$ cat src/rtl/select_mem_port.sv
// select_mem_port: memory access sequencer fed by the select register.
//
// Samples the selected address, write data and access kind on a read or write
// command, then holds a req/ack handshake with the main store. Read data is
// kept in a holding register; completion is a one-cycle mem_done pulse.
//
// Optional feature macro: SELECT_MEM_TIMEOUT_EN
//   defined   - REQ gives up after TIMEOUT_CYCLES cycles without ack, mem_err=1
//   undefined - REQ waits indefinitely, mem_err tied low, no counter
//
// Ports:
//   clk, reset            clock, asynchronous active-high reset
//   do_mem_read/write     command strobes (write wins if both high)
//   reg_select_value      address sampled on an accepted command
//   write_data            data sampled on an accepted command
//   mem_req/we/addr/wdata request to the memory, all registered
//   mem_ack, mem_rdata    memory completion and read data
//   read_data             last successfully read word
//   mem_busy              sequencer not idle
//   mem_done, mem_err     completion pulse and its timeout qualifier
module select_mem_port #(
    parameter int unsigned ADDR_WIDTH     = 12,
    parameter int unsigned DATA_WIDTH     = 32,
    parameter int unsigned TIMEOUT_CYCLES = 255
) (
    input  logic                  clk,
    input  logic                  reset,
    input  logic                  do_mem_read,
    input  logic                  do_mem_write,
    input  logic [ADDR_WIDTH-1:0] reg_select_value,
    input  logic [DATA_WIDTH-1:0] write_data,
    output logic                  mem_req,
    output logic                  mem_we,
    output logic [ADDR_WIDTH-1:0] mem_addr,
    output logic [DATA_WIDTH-1:0] mem_wdata,
    input  logic                  mem_ack,
    input  logic [DATA_WIDTH-1:0] mem_rdata,
    output logic [DATA_WIDTH-1:0] read_data,
    output logic                  mem_busy,
    output logic                  mem_done,
    output logic                  mem_err
);

    if (TIMEOUT_CYCLES < 1 || TIMEOUT_CYCLES > 65535) begin : g_bad_timeout
        $error("TIMEOUT_CYCLES must be in 1..65535");
    end

    typedef enum logic [1:0] {StIdle, StReq, StDone} state_e;

    state_e                state_q, state_d;
    logic                  req_q, req_d;
    logic                  busy_q, busy_d;
    logic                  done_q, done_d;
    logic                  we_q, we_d;
    logic [ADDR_WIDTH-1:0] addr_q, addr_d;
    logic [DATA_WIDTH-1:0] wdata_q, wdata_d;
    logic [DATA_WIDTH-1:0] rdata_q, rdata_d;

`ifdef SELECT_MEM_TIMEOUT_EN
    // Counter value on the REQ edge that exhausts the wait budget.
    localparam logic [15:0] TimeoutLast = 16'(TIMEOUT_CYCLES - 1);

    logic [15:0] cnt_q, cnt_d;
    logic        err_q, err_d;
`endif

    always_comb begin
        state_d = state_q;
        we_d    = we_q;
        addr_d  = addr_q;
        wdata_d = wdata_q;
        rdata_d = rdata_q;
`ifdef SELECT_MEM_TIMEOUT_EN
        cnt_d   = cnt_q;
        err_d   = err_q;
`endif
        unique case (state_q)
            StIdle: begin
                if (do_mem_write || do_mem_read) begin
                    state_d = StReq;
                    we_d    = do_mem_write;
                    addr_d  = reg_select_value;
                    wdata_d = write_data;
`ifdef SELECT_MEM_TIMEOUT_EN
                    cnt_d   = '0;
                    err_d   = 1'b0;
`endif
                end
            end
            StReq: begin
                // Ack on the limit edge still wins over the timeout.
                if (mem_ack) begin
                    state_d = StDone;
                    if (!we_q) begin
                        rdata_d = mem_rdata;
                    end
                end
`ifdef SELECT_MEM_TIMEOUT_EN
                else if (cnt_q == TimeoutLast) begin
                    state_d = StDone;
                    err_d   = 1'b1;
                end else begin
                    cnt_d = cnt_q + 16'd1;
                end
`endif
            end
            StDone: begin
                state_d = StIdle;
            end
            default: begin
                state_d = StIdle;
            end
        endcase

        // Status outputs are flopped copies of the next state.
        req_d  = (state_d == StReq);
        busy_d = (state_d != StIdle);
        done_d = (state_d == StDone);
    end

    always_ff @(posedge clk or posedge reset) begin
        if (reset) begin
            state_q <= StIdle;
            req_q   <= 1'b0;
            busy_q  <= 1'b0;
            done_q  <= 1'b0;
            we_q    <= 1'b0;
            addr_q  <= '0;
            wdata_q <= '0;
            rdata_q <= '0;
        end else begin
            state_q <= state_d;
            req_q   <= req_d;
            busy_q  <= busy_d;
            done_q  <= done_d;
            we_q    <= we_d;
            addr_q  <= addr_d;
            wdata_q <= wdata_d;
            rdata_q <= rdata_d;
        end
    end

`ifdef SELECT_MEM_TIMEOUT_EN
    always_ff @(posedge clk or posedge reset) begin
        if (reset) begin
            cnt_q <= '0;
            err_q <= 1'b0;
        end else begin
            cnt_q <= cnt_d;
            err_q <= err_d;
        end
    end

    assign mem_err = err_q;
`else
    assign mem_err = 1'b0;
`endif

    assign mem_req   = req_q;
    assign mem_busy  = busy_q;
    assign mem_done  = done_q;
    assign mem_we    = we_q;
    assign mem_addr  = addr_q;
    assign mem_wdata = wdata_q;
    assign read_data = rdata_q;

endmodule
$ cat config.mk
export PLATFORM = asap7
export DESIGN_NAME = select_mem_port
export DESIGN_NICKNAME = d
export VERILOG_FILES = /design/src/rtl/select_mem_port.sv
export SDC_FILE = /design/constraint.sdc
export NUM_CORES = 1
export LEC_CHECK = 0
export BUFFER_PORTS_ARGS = -buffer_cell BUFx2_ASAP7_75t_R
export CAP_MARGIN = 20
export CORE_ASPECT_RATIO = 2
export CORE_UTILIZATION = 55
export CORNER = WC
export CTS_BUF_LIST = BUFx8_ASAP7_75t_R
export DETAILED_ROUTE_END_ITERATION = 8
export GPL_ROUTABILITY_DRIVEN = 0
export HOLD_SLACK_MARGIN = 5.0
export PLACE_DENSITY = 0.95
export SLEW_MARGIN = 30
export SYNTH_ARGS = -nofsm -noshare
export SYNTH_HDL_FRONTEND = slang
export SYNTH_SLANG_ARGS = --single-unit
$ cat constraint.sdc
# times in ps, capacitances in fF
create_clock -name clk -period 1290 [get_ports clk]
set_input_delay 258 -clock clk [delete_from_list [all_inputs] [get_ports clk]]
set_output_delay 258 -clock clk [all_outputs]
set_load 3 [all_outputs]
==> impl_metrics.toml, run 1 <==
[routing]
route.top_layer_used = "M5"
postRouteWirelength_um = 1230
routed-wl-m4_um = 111
m3_length_um = 638
post-route-drc-count = 0
initialDrtViolationCount = 46
avgRoutedWirePerCell_um = 1.69
antenna_violating_nets_post_route = 0
route.vias.total = 4240
via_per_inst = 5.82
detail_route.wirelength.m2_um = 372
number_of_optimization_iterations_in_the_first_detailed_route_pass = 3

[worst_setup_path]
worst_setup_path_start_kind = "register"
crit_fanout = 39
timing.critical_path.arrival_ps = 352
timing.critical_path.slowest_cell_delay_ps = 107
path_cells = "BUFx2 > INVx2 > BUFx2"
r2r_slack_ps = 800
critical-path-top-delay-family = "buffers and inverters"
worstSetupEndpointType = "output port"
worst_reg2reg_path_depth = 6
worst_ep_required_time_ps = 1032
crit-reg2reg-launch = "mem_done$_DFF_PP0_"
path_buf_inv = 3
timing.setup.critical_path_class = "register to output port"
worstReg2RegEnd = "read_data[18]$_DFFE_PP0P_"
crit_path_top_delay_cell = "BUFx2_ASAP7_75t_R"
path_common_cell = "BUFx2_ASAP7_75t_R"

[worst_hold_path]
hp-start = "read_data[22]$_DFFE_PP0P_"
hp-class = "register to register"
min_delay_path_depth = 1
worstHoldEndpoint = "read_data[22]$_DFFE_PP0P_"

[cts]
clk_pin_slew_ps = 24
cts_buffer_depth = 2
cts-resized-gates = 0
htree_num_levels = 3
clock_latency_ps = 74
tritoncts = "built"
clock_tree.root_cell = "BUFx8_ASAP7_75t_R"
cts.sinks = 80
cts_buffers = 9
cts_setup_buffers = 0
number_of_buffers_inserted_for_hold_repair_after_clock_tree_synthesis = 0

[logic_synthesis]
yosys.area_share.xor_xnor = 0
synth_sequential_area_ratio = 0.538
syn_area_per_cell_um2 = 0.146
ys_warn_count = 1
synth-simple-area-share = 0.148
synth_comb_area_leader = "buffers and inverters"
yosys_register_bits = 80
synth_compound_area_frac = 0.154
netlist_instances = 386
synth.distinct_cells = 22
synth_adder_area_share = 0
netlist_area_um2 = 56.3

[floorplan]
initial_core_util = 0.563
die_outline_area_um2 = 149
die_w_um = 9.16
io-pin-count = 162
fp-row-count = 52
placeableCoreArea_um2 = 100
die_h_um = 16.3

[global_route]
grt_pass1_vias = 4243
grtUsageTotal = 0.103
grt_start_max_net_pins = 45
grt_pass1_wl_um = 1970
grt_remaining_overflow = 0

[timing]
clock.fmax_ghz = 1.64
finalHoldViolCount = 0
slew_viol_final = 0
post-route-min-period_ps = 610
final_critical_path_share_of_the_clock_period = 0.473
finClkSkew_ps = 3.82
rsz0062_at_grt = "false"
worst_margin_slew_ps = 215
timing.setup.tns_ps = 0
final_setup_violation_count = 0
timing.max_slew.rel_slack = 0.327
hold_slack_ps = 84.1

[flow_run]
max_cap_viol_count = 0

[cells_and_area]
antenna-diode-count = 0
layout-area-overhead-vs-synth_pct = 32.0
layout-drive-gt1-share = 0.456
layoutNonFillerInstCount = 729
nets = 701

[outcome]
run_status = "complete, no violations"

[place]
placedCellCount = 711
io_buffers = 160
detail_placement_hpwl_um = 997

[power_and_ir_drop]
p_per_area_nw_per_um2 = 4110
power.static_leakage_uw = 0.663
vdd_drop_max_mv = 1.10
[area by class of cell]
type                    instances  area [um^2]
clock buffers                   9         1.57
well taps                     104         3.03
flip-flops and latches         80         30.3
repair buffers                172         13.2
tie cells                      81         3.54
multi-input cells             161         17.0
fillers                       468         25.7
inverters                     115         5.12
clock inverters                 7        0.569
[cells by family after synthesis]
kind of cell,count (synthesis)
buffers and inverters,143
other,2
and+or+nand+nor,81
DFF,80
AOI/OAI and AO/OA,80
[metrics by stage]
step | cell area, um^2 | total power, uW | worst slack (ps) | util
after floorplan | 59.8 | 229 | 663 | -
after global placement | 71.0 | 260 | 663 | 0.709
after detailed placement | 71.9 | 265 | 636 | 0.719
after CTS | 74.1 | 306 | 683 | 0.740
after global routing | 74.3 | 316 | 672 | 0.743
final | 74.3 | 306 | 680 | 0.743
[sequential cells by signal, summed over array words and instances, names as in the netlist]
| register | cells |
|---|---|
| mem_wdata | 32 |
| read_data | 32 |
| mem_addr | 12 |
| mem_busy | 1 |
| mem_done | 1 |
| mem_we | 1 |
| state_q | 1 |
[report_power, final]
group | switching (uW) | internal [uW]
combinational | 79.2 | 69.0
clock | 20.8 | 20.5
sequential | 14.1 | 101
total | 114 | 191
[worst max path at each step]
| stage | start | endpoint | cells past startpoint |
|---|---|---|---|
| after floorplan | reset | mem_addr[0]$_DFFE_PP0P_ | 1 |
| after detailed placement | mem_ack | read_data[18]$_DFFE_PP0P_ | 6 |
| after global routing | mem_done$_DFF_PP0_ | mem_done | 3 |
| after CTS | mem_done$_DFF_PP0_ | mem_done | 3 |
| final | mem_done$_DFF_PP0_ | mem_done | 3 |
| after global placement | mem_ack | read_data[19]$_DFFE_PP0P_ | 4 |
[synth_stat cells]
master | instances | area share
DFFASRHQNx1_ASAP7_75t_R | 80 | 0.54
TIELOx1_ASAP7_75t_R | 1 | 0.00078
AND5x1_ASAP7_75t_R | 32 | 0.066
OR2x2_ASAP7_75t_R | 42 | 0.065
OA211x2_ASAP7_75t_R | 1 | 0.0021
AO32x1_ASAP7_75t_R | 1 | 0.0021
TIEHIx1_ASAP7_75t_R | 1 | 0.00078
INVx1_ASAP7_75t_R | 113 | 0.088
NAND3x2_ASAP7_75t_R | 1 | 0.0052
BUFx3_ASAP7_75t_R | 2 | 0.0031
BUFx5_ASAP7_75t_R | 3 | 0.0062
BUFx6f_ASAP7_75t_R | 1 | 0.0026
AOI21x1_ASAP7_75t_R | 32 | 0.066
BUFx2_ASAP7_75t_R | 13 | 0.017
BUFx12f_ASAP7_75t_R | 8 | 0.037
INVx4_ASAP7_75t_R | 1 | 0.0016
AND3x1_ASAP7_75t_R | 2 | 0.0031
OR4x2_ASAP7_75t_R | 1 | 0.0021
OA21x2_ASAP7_75t_R | 46 | 0.083
BUFx4_ASAP7_75t_R | 1 | 0.0018
INVx2_ASAP7_75t_R | 1 | 0.0010
OR2x4_ASAP7_75t_R | 3 | 0.0062
[routing by layer]
metal | track usage | vias up
M1 | - | 1586
M2 | 0.197 | 2213
M3 | 0.219 | 348
M4 | 0.0295 | 93
M5 | 0.0576 | 0
M6 | 0 | 0
M7 | 0 | -
[cell usage in the layout, fill, tap and decap left out, drive strengths merged]
| cell type | instances |
|---|---|
| OR4 | 1 |
| OA211 | 1 |
| TIELO | 1 |
| INV | 122 |
| BUF | 181 |
| OR2 | 45 |
| NAND3 | 1 |
| AO32 | 1 |
| TIEHI | 80 |
| OA21 | 46 |
| AND3 | 2 |
| DFFASRHQN | 80 |
| AOI21 | 32 |
| AND5 | 32 |
[worst reg2reg max path, stage delays in order (launching register included)]
cell and delay, ps:
DFFASRHQNx1_ASAP7_75t_R 80, BUFx2_ASAP7_75t_R 107, INVx2_ASAP7_75t_R 44, OR4x2_ASAP7_75t_R 105, BUFx6f_ASAP7_75t_R 57, BUFx6f_ASAP7_75t_R 42
AOI21x1_ASAP7_75t_R 24
(Power assumes the default switching activity.)
==> run 2: changes to the inputs <==
--- a/config.mk
+++ b/config.mk
@@ -8,13 +8,13 @@
 export BUFFER_PORTS_ARGS = -buffer_cell BUFx2_ASAP7_75t_R
 export CAP_MARGIN = 20
 export CORE_ASPECT_RATIO = 2
-export CORE_UTILIZATION = 55
+export CORE_UTILIZATION = 47
 export CORNER = WC
 export CTS_BUF_LIST = BUFx8_ASAP7_75t_R
 export DETAILED_ROUTE_END_ITERATION = 8
 export GPL_ROUTABILITY_DRIVEN = 0
 export HOLD_SLACK_MARGIN = 5.0
-export PLACE_DENSITY = 0.95
+export PLACE_DENSITY = 0.88
 export SLEW_MARGIN = 30
 export SYNTH_ARGS = -nofsm -noshare
 export SYNTH_HDL_FRONTEND = slang
==> constraint.sdc (replaced) <==
# times in ps, capacitances in fF
create_clock -name clk -period 520 [get_ports clk]
set_input_delay 104 -clock clk [delete_from_list [all_inputs] [get_ports clk]]
set_output_delay 104 -clock clk [all_outputs]
set_load 3 [all_outputs]
==> run 2 against run 1 <==
Effect of this change:
- non-clock buffer count rose by 1
- register-to-register slack got worse by 700 ps
- utilization fell by 11 points
- via count fell by 1.7%
- global-route usage fell by 1.6 points
- sequential power rose by 150%
- routed wire length fell by 3.3%
- power rose by 150%
- critical path depth did not move
- first-iteration DRC count rose by 50%
- die area rose by 14%
- cell count rose by 1.5%
- critical endpoint is now mem_req
- largest cell class unchanged
- highest routed layer unchanged
==> impl_metrics.toml, run 2 (synthesized netlist as in run 1, its figures left out) <==
[worst_setup_path]
worst_reg2reg_path_depth = 5
timing.setup.critical_path_class = "register to output port"
worstSetupEndpointType = "output port"
worst_setup_path_start_kind = "register"
path_cells = "INVx1 > BUFx6f > BUFx2"
worst_ep_required_time_ps = 416
timing.critical_path.arrival_ps = 349
timing.critical_path.slowest_cell_delay_ps = 131
crit-reg2reg-launch = "mem_done$_DFF_PP0_"
r2r_slack_ps = 101
crit_path_top_delay_cell = "DFFASRHQNx1_ASAP7_75t_R"
worstReg2RegEnd = "mem_wdata[26]$_DFFE_PP0P_"
crit_fanout = 35

[cts]
number_of_buffers_inserted_for_hold_repair_after_clock_tree_synthesis = 0
clock_latency_ps = 75
tritoncts = "built"
htree_num_levels = 3
cts_buffers = 9
clock_tree.root_cell = "BUFx8_ASAP7_75t_R"
cts_buffer_depth = 2
cts_setup_buffers = 0
clk_pin_slew_ps = 24
cts-resized-gates = 0
cts.sinks = 80

[timing]
post-route-min-period_ps = 453
timing.setup.tns_ps = 0
finClkSkew_ps = 3.83
final_setup_violation_count = 0
clock.fmax_ghz = 2.21
finalHoldViolCount = 0
worst_margin_slew_ps = 193
timing.max_slew.rel_slack = 0.397
rsz0062_at_grt = "false"
hold_slack_ps = 61.4
final_critical_path_share_of_the_clock_period = 0.872
slew_viol_final = 0

[floorplan]
die_outline_area_um2 = 170
initial_core_util = 0.477
placeableCoreArea_um2 = 118
fp-row-count = 57
die_h_um = 17.5
die_w_um = 9.74
io-pin-count = 162

[cells_and_area]
layout-area-overhead-vs-synth_pct = 33.3
layoutNonFillerInstCount = 740
final_common_cell = "BUFx2_ASAP7_75t_R"
antenna-diode-count = 0
nets = 702
mostFrequentLayoutCells = "BUFx2_ASAP7_75t_R, INVx1_ASAP7_75t_R, DFFASRHQNx1_ASAP7_75t_R, TIEHIx1_ASAP7_75t_R, OA21x2_ASAP7_75t_R"
layout-drive-gt1-share = 0.454
stdcell_area_um2 = 75.1

[routing]
number_of_optimization_iterations_in_the_first_detailed_route_pass = 3
antenna_violating_nets_post_route = 0
route.vias.total = 4168
via_per_inst = 5.63
initialDrtViolationCount = 69
postRouteWirelength_um = 1190
post-route-drc-count = 0
avgRoutedWirePerCell_um = 1.61

[worst_hold_path]
hp-class = "primary input to register"
hp-start = "write_data[7]"
worstHoldEndpoint = "mem_wdata[7]$_DFFE_PP0P_"
min_delay_path_depth = 2

[place]
placed_cell_area_um2 = 72.3
detail_placement_hpwl_um = 899
io_buffers = 160
placedCellCount = 722

[global_route]
grtUsageTotal = 0.0864
grt_start_max_net_pins = 45
grt_pass1_vias = 3961
grt_pass1_wl_um = 1900
grt_remaining_overflow = 0

[power_and_ir_drop]
power.static_leakage_uw = 0.675
p_per_area_nw_per_um2 = 10200
vdd_drop_max_mv = 2.18
design_power_total_uw = 764

[outcome]
run_status = "complete, no violations"

[flow_run]
max_cap_viol_count = 0
## run 2: layer usage
layer  global-route usage  wire length, um
M2                  0.201              435
M3                  0.155              535
M4                 0.0406              156
M5                 0.0334               60
M6                      0                0
M7                      0                0
## run 2: worst max-delay path by stage
stage,from,end,depth (start not counted)
2_1_floorplan,reset,mem_addr[0]$_DFFE_PP0P_,1
3_3_place_gp,state_q[0]$_DFF_PP0_,mem_wdata[26]$_DFFE_PP0P_,3
3_5_place_dp,state_q[0]$_DFF_PP0_,mem_wdata[26]$_DFFE_PP0P_,3
4_1_cts,state_q[0]$_DFF_PP0_,mem_req,3
5_1_grt,state_q[0]$_DFF_PP0_,mem_req,3
6_report,state_q[0]$_DFF_PP0_,mem_req,3
## run 2: final cells by class
cell class              instances  area (um^2)
fillers                       627         42.9
flip-flops and latches         80         30.3
multi-input cells             161         17.0
repair buffers                173         13.4
inverters                     115         5.12
tie cells                      81         3.54
well taps                     114         3.32
clock buffers                  12         2.10
clock inverters                 4        0.233
## run 2: worst max-delay path, delay by kind of cell, from the launching register on
| kind | cells | cell delay [ps] |
|---|---|---|
| buffers and inverters | 3 | 133 |
| DFF | 1 | 131 |
## run 2: metrics by stage
stage | utilization | setup WS, ps
5_1_grt | 0.636 | 50.2
3_5_place_dp | 0.613 | 92.1
6_report | 0.636 | 66.5
2_1_floorplan | - | 46.7
3_3_place_gp | 0.609 | 103
4_1_cts | 0.633 | 71.7
## run 2: power by group
group / total, uW / internal, uW / switching (uW)
logic: 366 / 173 / 193
registers: 287 / 252 / 35.4
clock network: 110 / 62.7 / 47.4
==> run 3: changes to the inputs <==
--- a/config.mk
+++ b/config.mk
@@ -7,14 +7,13 @@
 export LEC_CHECK = 0
 export BUFFER_PORTS_ARGS = -buffer_cell BUFx2_ASAP7_75t_R
 export CAP_MARGIN = 20
-export CORE_ASPECT_RATIO = 2
-export CORE_UTILIZATION = 47
+export CORE_UTILIZATION = 25
 export CORNER = WC
 export CTS_BUF_LIST = BUFx8_ASAP7_75t_R
 export DETAILED_ROUTE_END_ITERATION = 8
 export GPL_ROUTABILITY_DRIVEN = 0
 export HOLD_SLACK_MARGIN = 5.0
-export PLACE_DENSITY = 0.88
+export PLACE_DENSITY = 0.55
 export SLEW_MARGIN = 30
 export SYNTH_ARGS = -nofsm -noshare
 export SYNTH_HDL_FRONTEND = slang
==> constraint.sdc (replaced) <==
# times in ps, capacitances in fF
create_clock -name clk -period 573 [get_ports clk]
set_input_delay 114.6 -clock clk [delete_from_list [all_inputs] [get_ports clk]]
set_output_delay 114.6 -clock clk [all_outputs]
set_load 3 [all_outputs]
==> run 3 against run 2 <==
Effect of this change:
- via count is 2.0% lower
- power decreased by 9.6%
- combinational power fell by 9.8%
- cell count is 0.54% lower
- setup slack better by 54 ps
- sequential share of layout area is 0.15 points higher
- global-route usage down 3.0 points
- final area fell by 0.37%
- worst hold slack worse by 13 ps
- utilization down 30 points
- sequential power decreased by 9.4%
==> impl_metrics.toml, run 3 (synthesized netlist as in run 1, its figures left out) <==
[routing]
avgRoutedWirePerCell_um = 1.79
via_per_inst = 5.55
antenna_violating_nets_post_route = 0
number_of_optimization_iterations_in_the_first_detailed_route_pass = 3
postRouteWirelength_um = 1320
route.vias.total = 4085
initialDrtViolationCount = 56
post-route-drc-count = 0

[cts]
cts.sinks = 80
cts_setup_buffers = 0
clock_latency_ps = 77
cts_buffer_depth = 2
tritoncts = "built"
clock_tree.root_cell = "BUFx8_ASAP7_75t_R"
cts-resized-gates = 0
number_of_buffers_inserted_for_hold_repair_after_clock_tree_synthesis = 0
clk_pin_slew_ps = 26
cts_buffers = 9
htree_num_levels = 3

[timing]
rsz0062_at_grt = "false"
hold_slack_ps = 48.2
final_setup_violation_count = 0
slew_viol_final = 0
post-route-min-period_ps = 453
timing.max_slew.rel_slack = 0.466
finClkSkew_ps = 4.63
timing.setup.tns_ps = 0
final_critical_path_share_of_the_clock_period = 0.790
clock.fmax_ghz = 2.21
worst_margin_slew_ps = 171
finalHoldViolCount = 0

[worst_setup_path]
critical-path-top-delay-family = "flip-flops"
timing.critical_path.slowest_cell_delay_ps = 137
path_common_cell = "BUFx6f_ASAP7_75t_R"
worst_reg2reg_path_depth = 6
worst_ep_required_time_ps = 641
timing.setup.critical_path_class = "register to register"
timing.critical_path.arrival_ps = 521
path_depth = 6
worstSetupEndpointType = "register"
path_cells = "OA211x2 > BUFx6f > BUFx6f > BUFx6f > OR2x4 > OA21x2"
r2r_slack_ps = 120
path_buf_inv = 3
worst_setup_path_start_kind = "register"
crit_path_top_delay_cell = "DFFASRHQNx1_ASAP7_75t_R"
crit_fanout = 14

[flow_run]
max_cap_viol_count = 0

[cells_and_area]
layout-drive-gt1-share = 0.457
stdcell_area_um2 = 74.8
layoutNonFillerInstCount = 736
nets = 702
layout-area-overhead-vs-synth_pct = 32.8
final_common_cell = "BUFx2_ASAP7_75t_R"
antenna-diode-count = 0
mostFrequentLayoutCells = "BUFx2_ASAP7_75t_R, INVx1_ASAP7_75t_R, DFFASRHQNx1_ASAP7_75t_R, TIEHIx1_ASAP7_75t_R, OA21x2_ASAP7_75t_R"

[global_route]
grtUsageTotal = 0.0564
grt_pass1_vias = 3957
grt_pass1_wl_um = 2040
grt_start_max_net_pins = 43
grt_remaining_overflow = 0

[power_and_ir_drop]
design_power_total_uw = 690
power.static_leakage_uw = 0.669
p_per_area_nw_per_um2 = 9230
vdd_drop_max_mv = 1.98

[floorplan]
initial_core_util = 0.254
io-pin-count = 162
die_h_um = 17.0
die_w_um = 17.0
die_outline_area_um2 = 289
placeableCoreArea_um2 = 222
fp-row-count = 55

[worst_hold_path]
hp-class = "primary input to async pin"

[place]
placed_cell_area_um2 = 72.1
detail_placement_hpwl_um = 994
io_buffers = 160
placedCellCount = 718

[outcome]
run_status = "complete, no violations"
[run 3: cell types whose count changed in the layout (fill, tap and decap cells not counted)]
cell                 previous run  this run
BUFx12f_ASAP7_75t_R             0         1
BUFx6f_ASAP7_75t_R              6         5
BUFx2_ASAP7_75t_R             164       165
BUFx10_ASAP7_75t_R              3         1
BUFx5_ASAP7_75t_R               0         1
INVx1_ASAP7_75t_R             114       112
INVx5_ASAP7_75t_R               0         3
BUFx8_ASAP7_75t_R              12        10
INVx3_ASAP7_75t_R               1         2
[run 3: metal layers]
layer	up-vias	track usage	wire length (um)	part of all wire
M1	1588	-	-	-
M2	2156	0.123	507	0.38
M3	241	0.103	585	0.44
M4	96	0.0311	147	0.11
M5	4	0.0221	81	0.061
M6	0	0	0	0
M7	-	0	0	0
[run 3: cell type report]
cell class,count,area [um^2]
Fill cell,1150,147
Sequential cell,80,30.3
Multi-Input combinational cell,161,17.0
Timing Repair Buffer,173,13.3
Inverter,115,5.12
Tie cell,81,3.54
Tap cell,110,3.21
Clock buffer,10,1.75
Clock inverter,6,0.525
[run 3: worst reg2reg max path: stages, from the launching register on]
cell and delay (ps):
DFFASRHQNx1_ASAP7_75t_R 137, OA211x2_ASAP7_75t_R 108, BUFx6f_ASAP7_75t_R 46, BUFx6f_ASAP7_75t_R 37, BUFx6f_ASAP7_75t_R 37, OR2x4_ASAP7_75t_R 52, OA21x2_ASAP7_75t_R 28
[run 3: final timing paths]
check                                           from                        end
max                               mem_done$_DFF_PP0_  mem_wdata[28]$_DFFE_PP0P_
min                                            reset  mem_wdata[24]$_DFFE_PP0P_
max reg2reg                       mem_done$_DFF_PP0_  mem_wdata[28]$_DFFE_PP0P_
min reg2reg                read_data[28]$_DFFE_PP0P_  read_data[28]$_DFFE_PP0P_
max in group asynchronous                      reset  mem_wdata[21]$_DFFE_PP0P_
min in group clk                      write_data[11]  mem_wdata[11]$_DFFE_PP0P_
[run 3: power by group]
group / switching (uW) / internal, uW
clock network: 49.9 / 50.6
logic: 175 / 155
registers: 31.1 / 228
total: 256 / 433
[run 3: metrics by stage]
stage	utilization	setup slack, ps
after global placement	0.322	127
after global routing	0.337	102
after CTS	0.335	116
final	0.337	120
after floorplan	-	89.1
after detailed placement	0.324	121
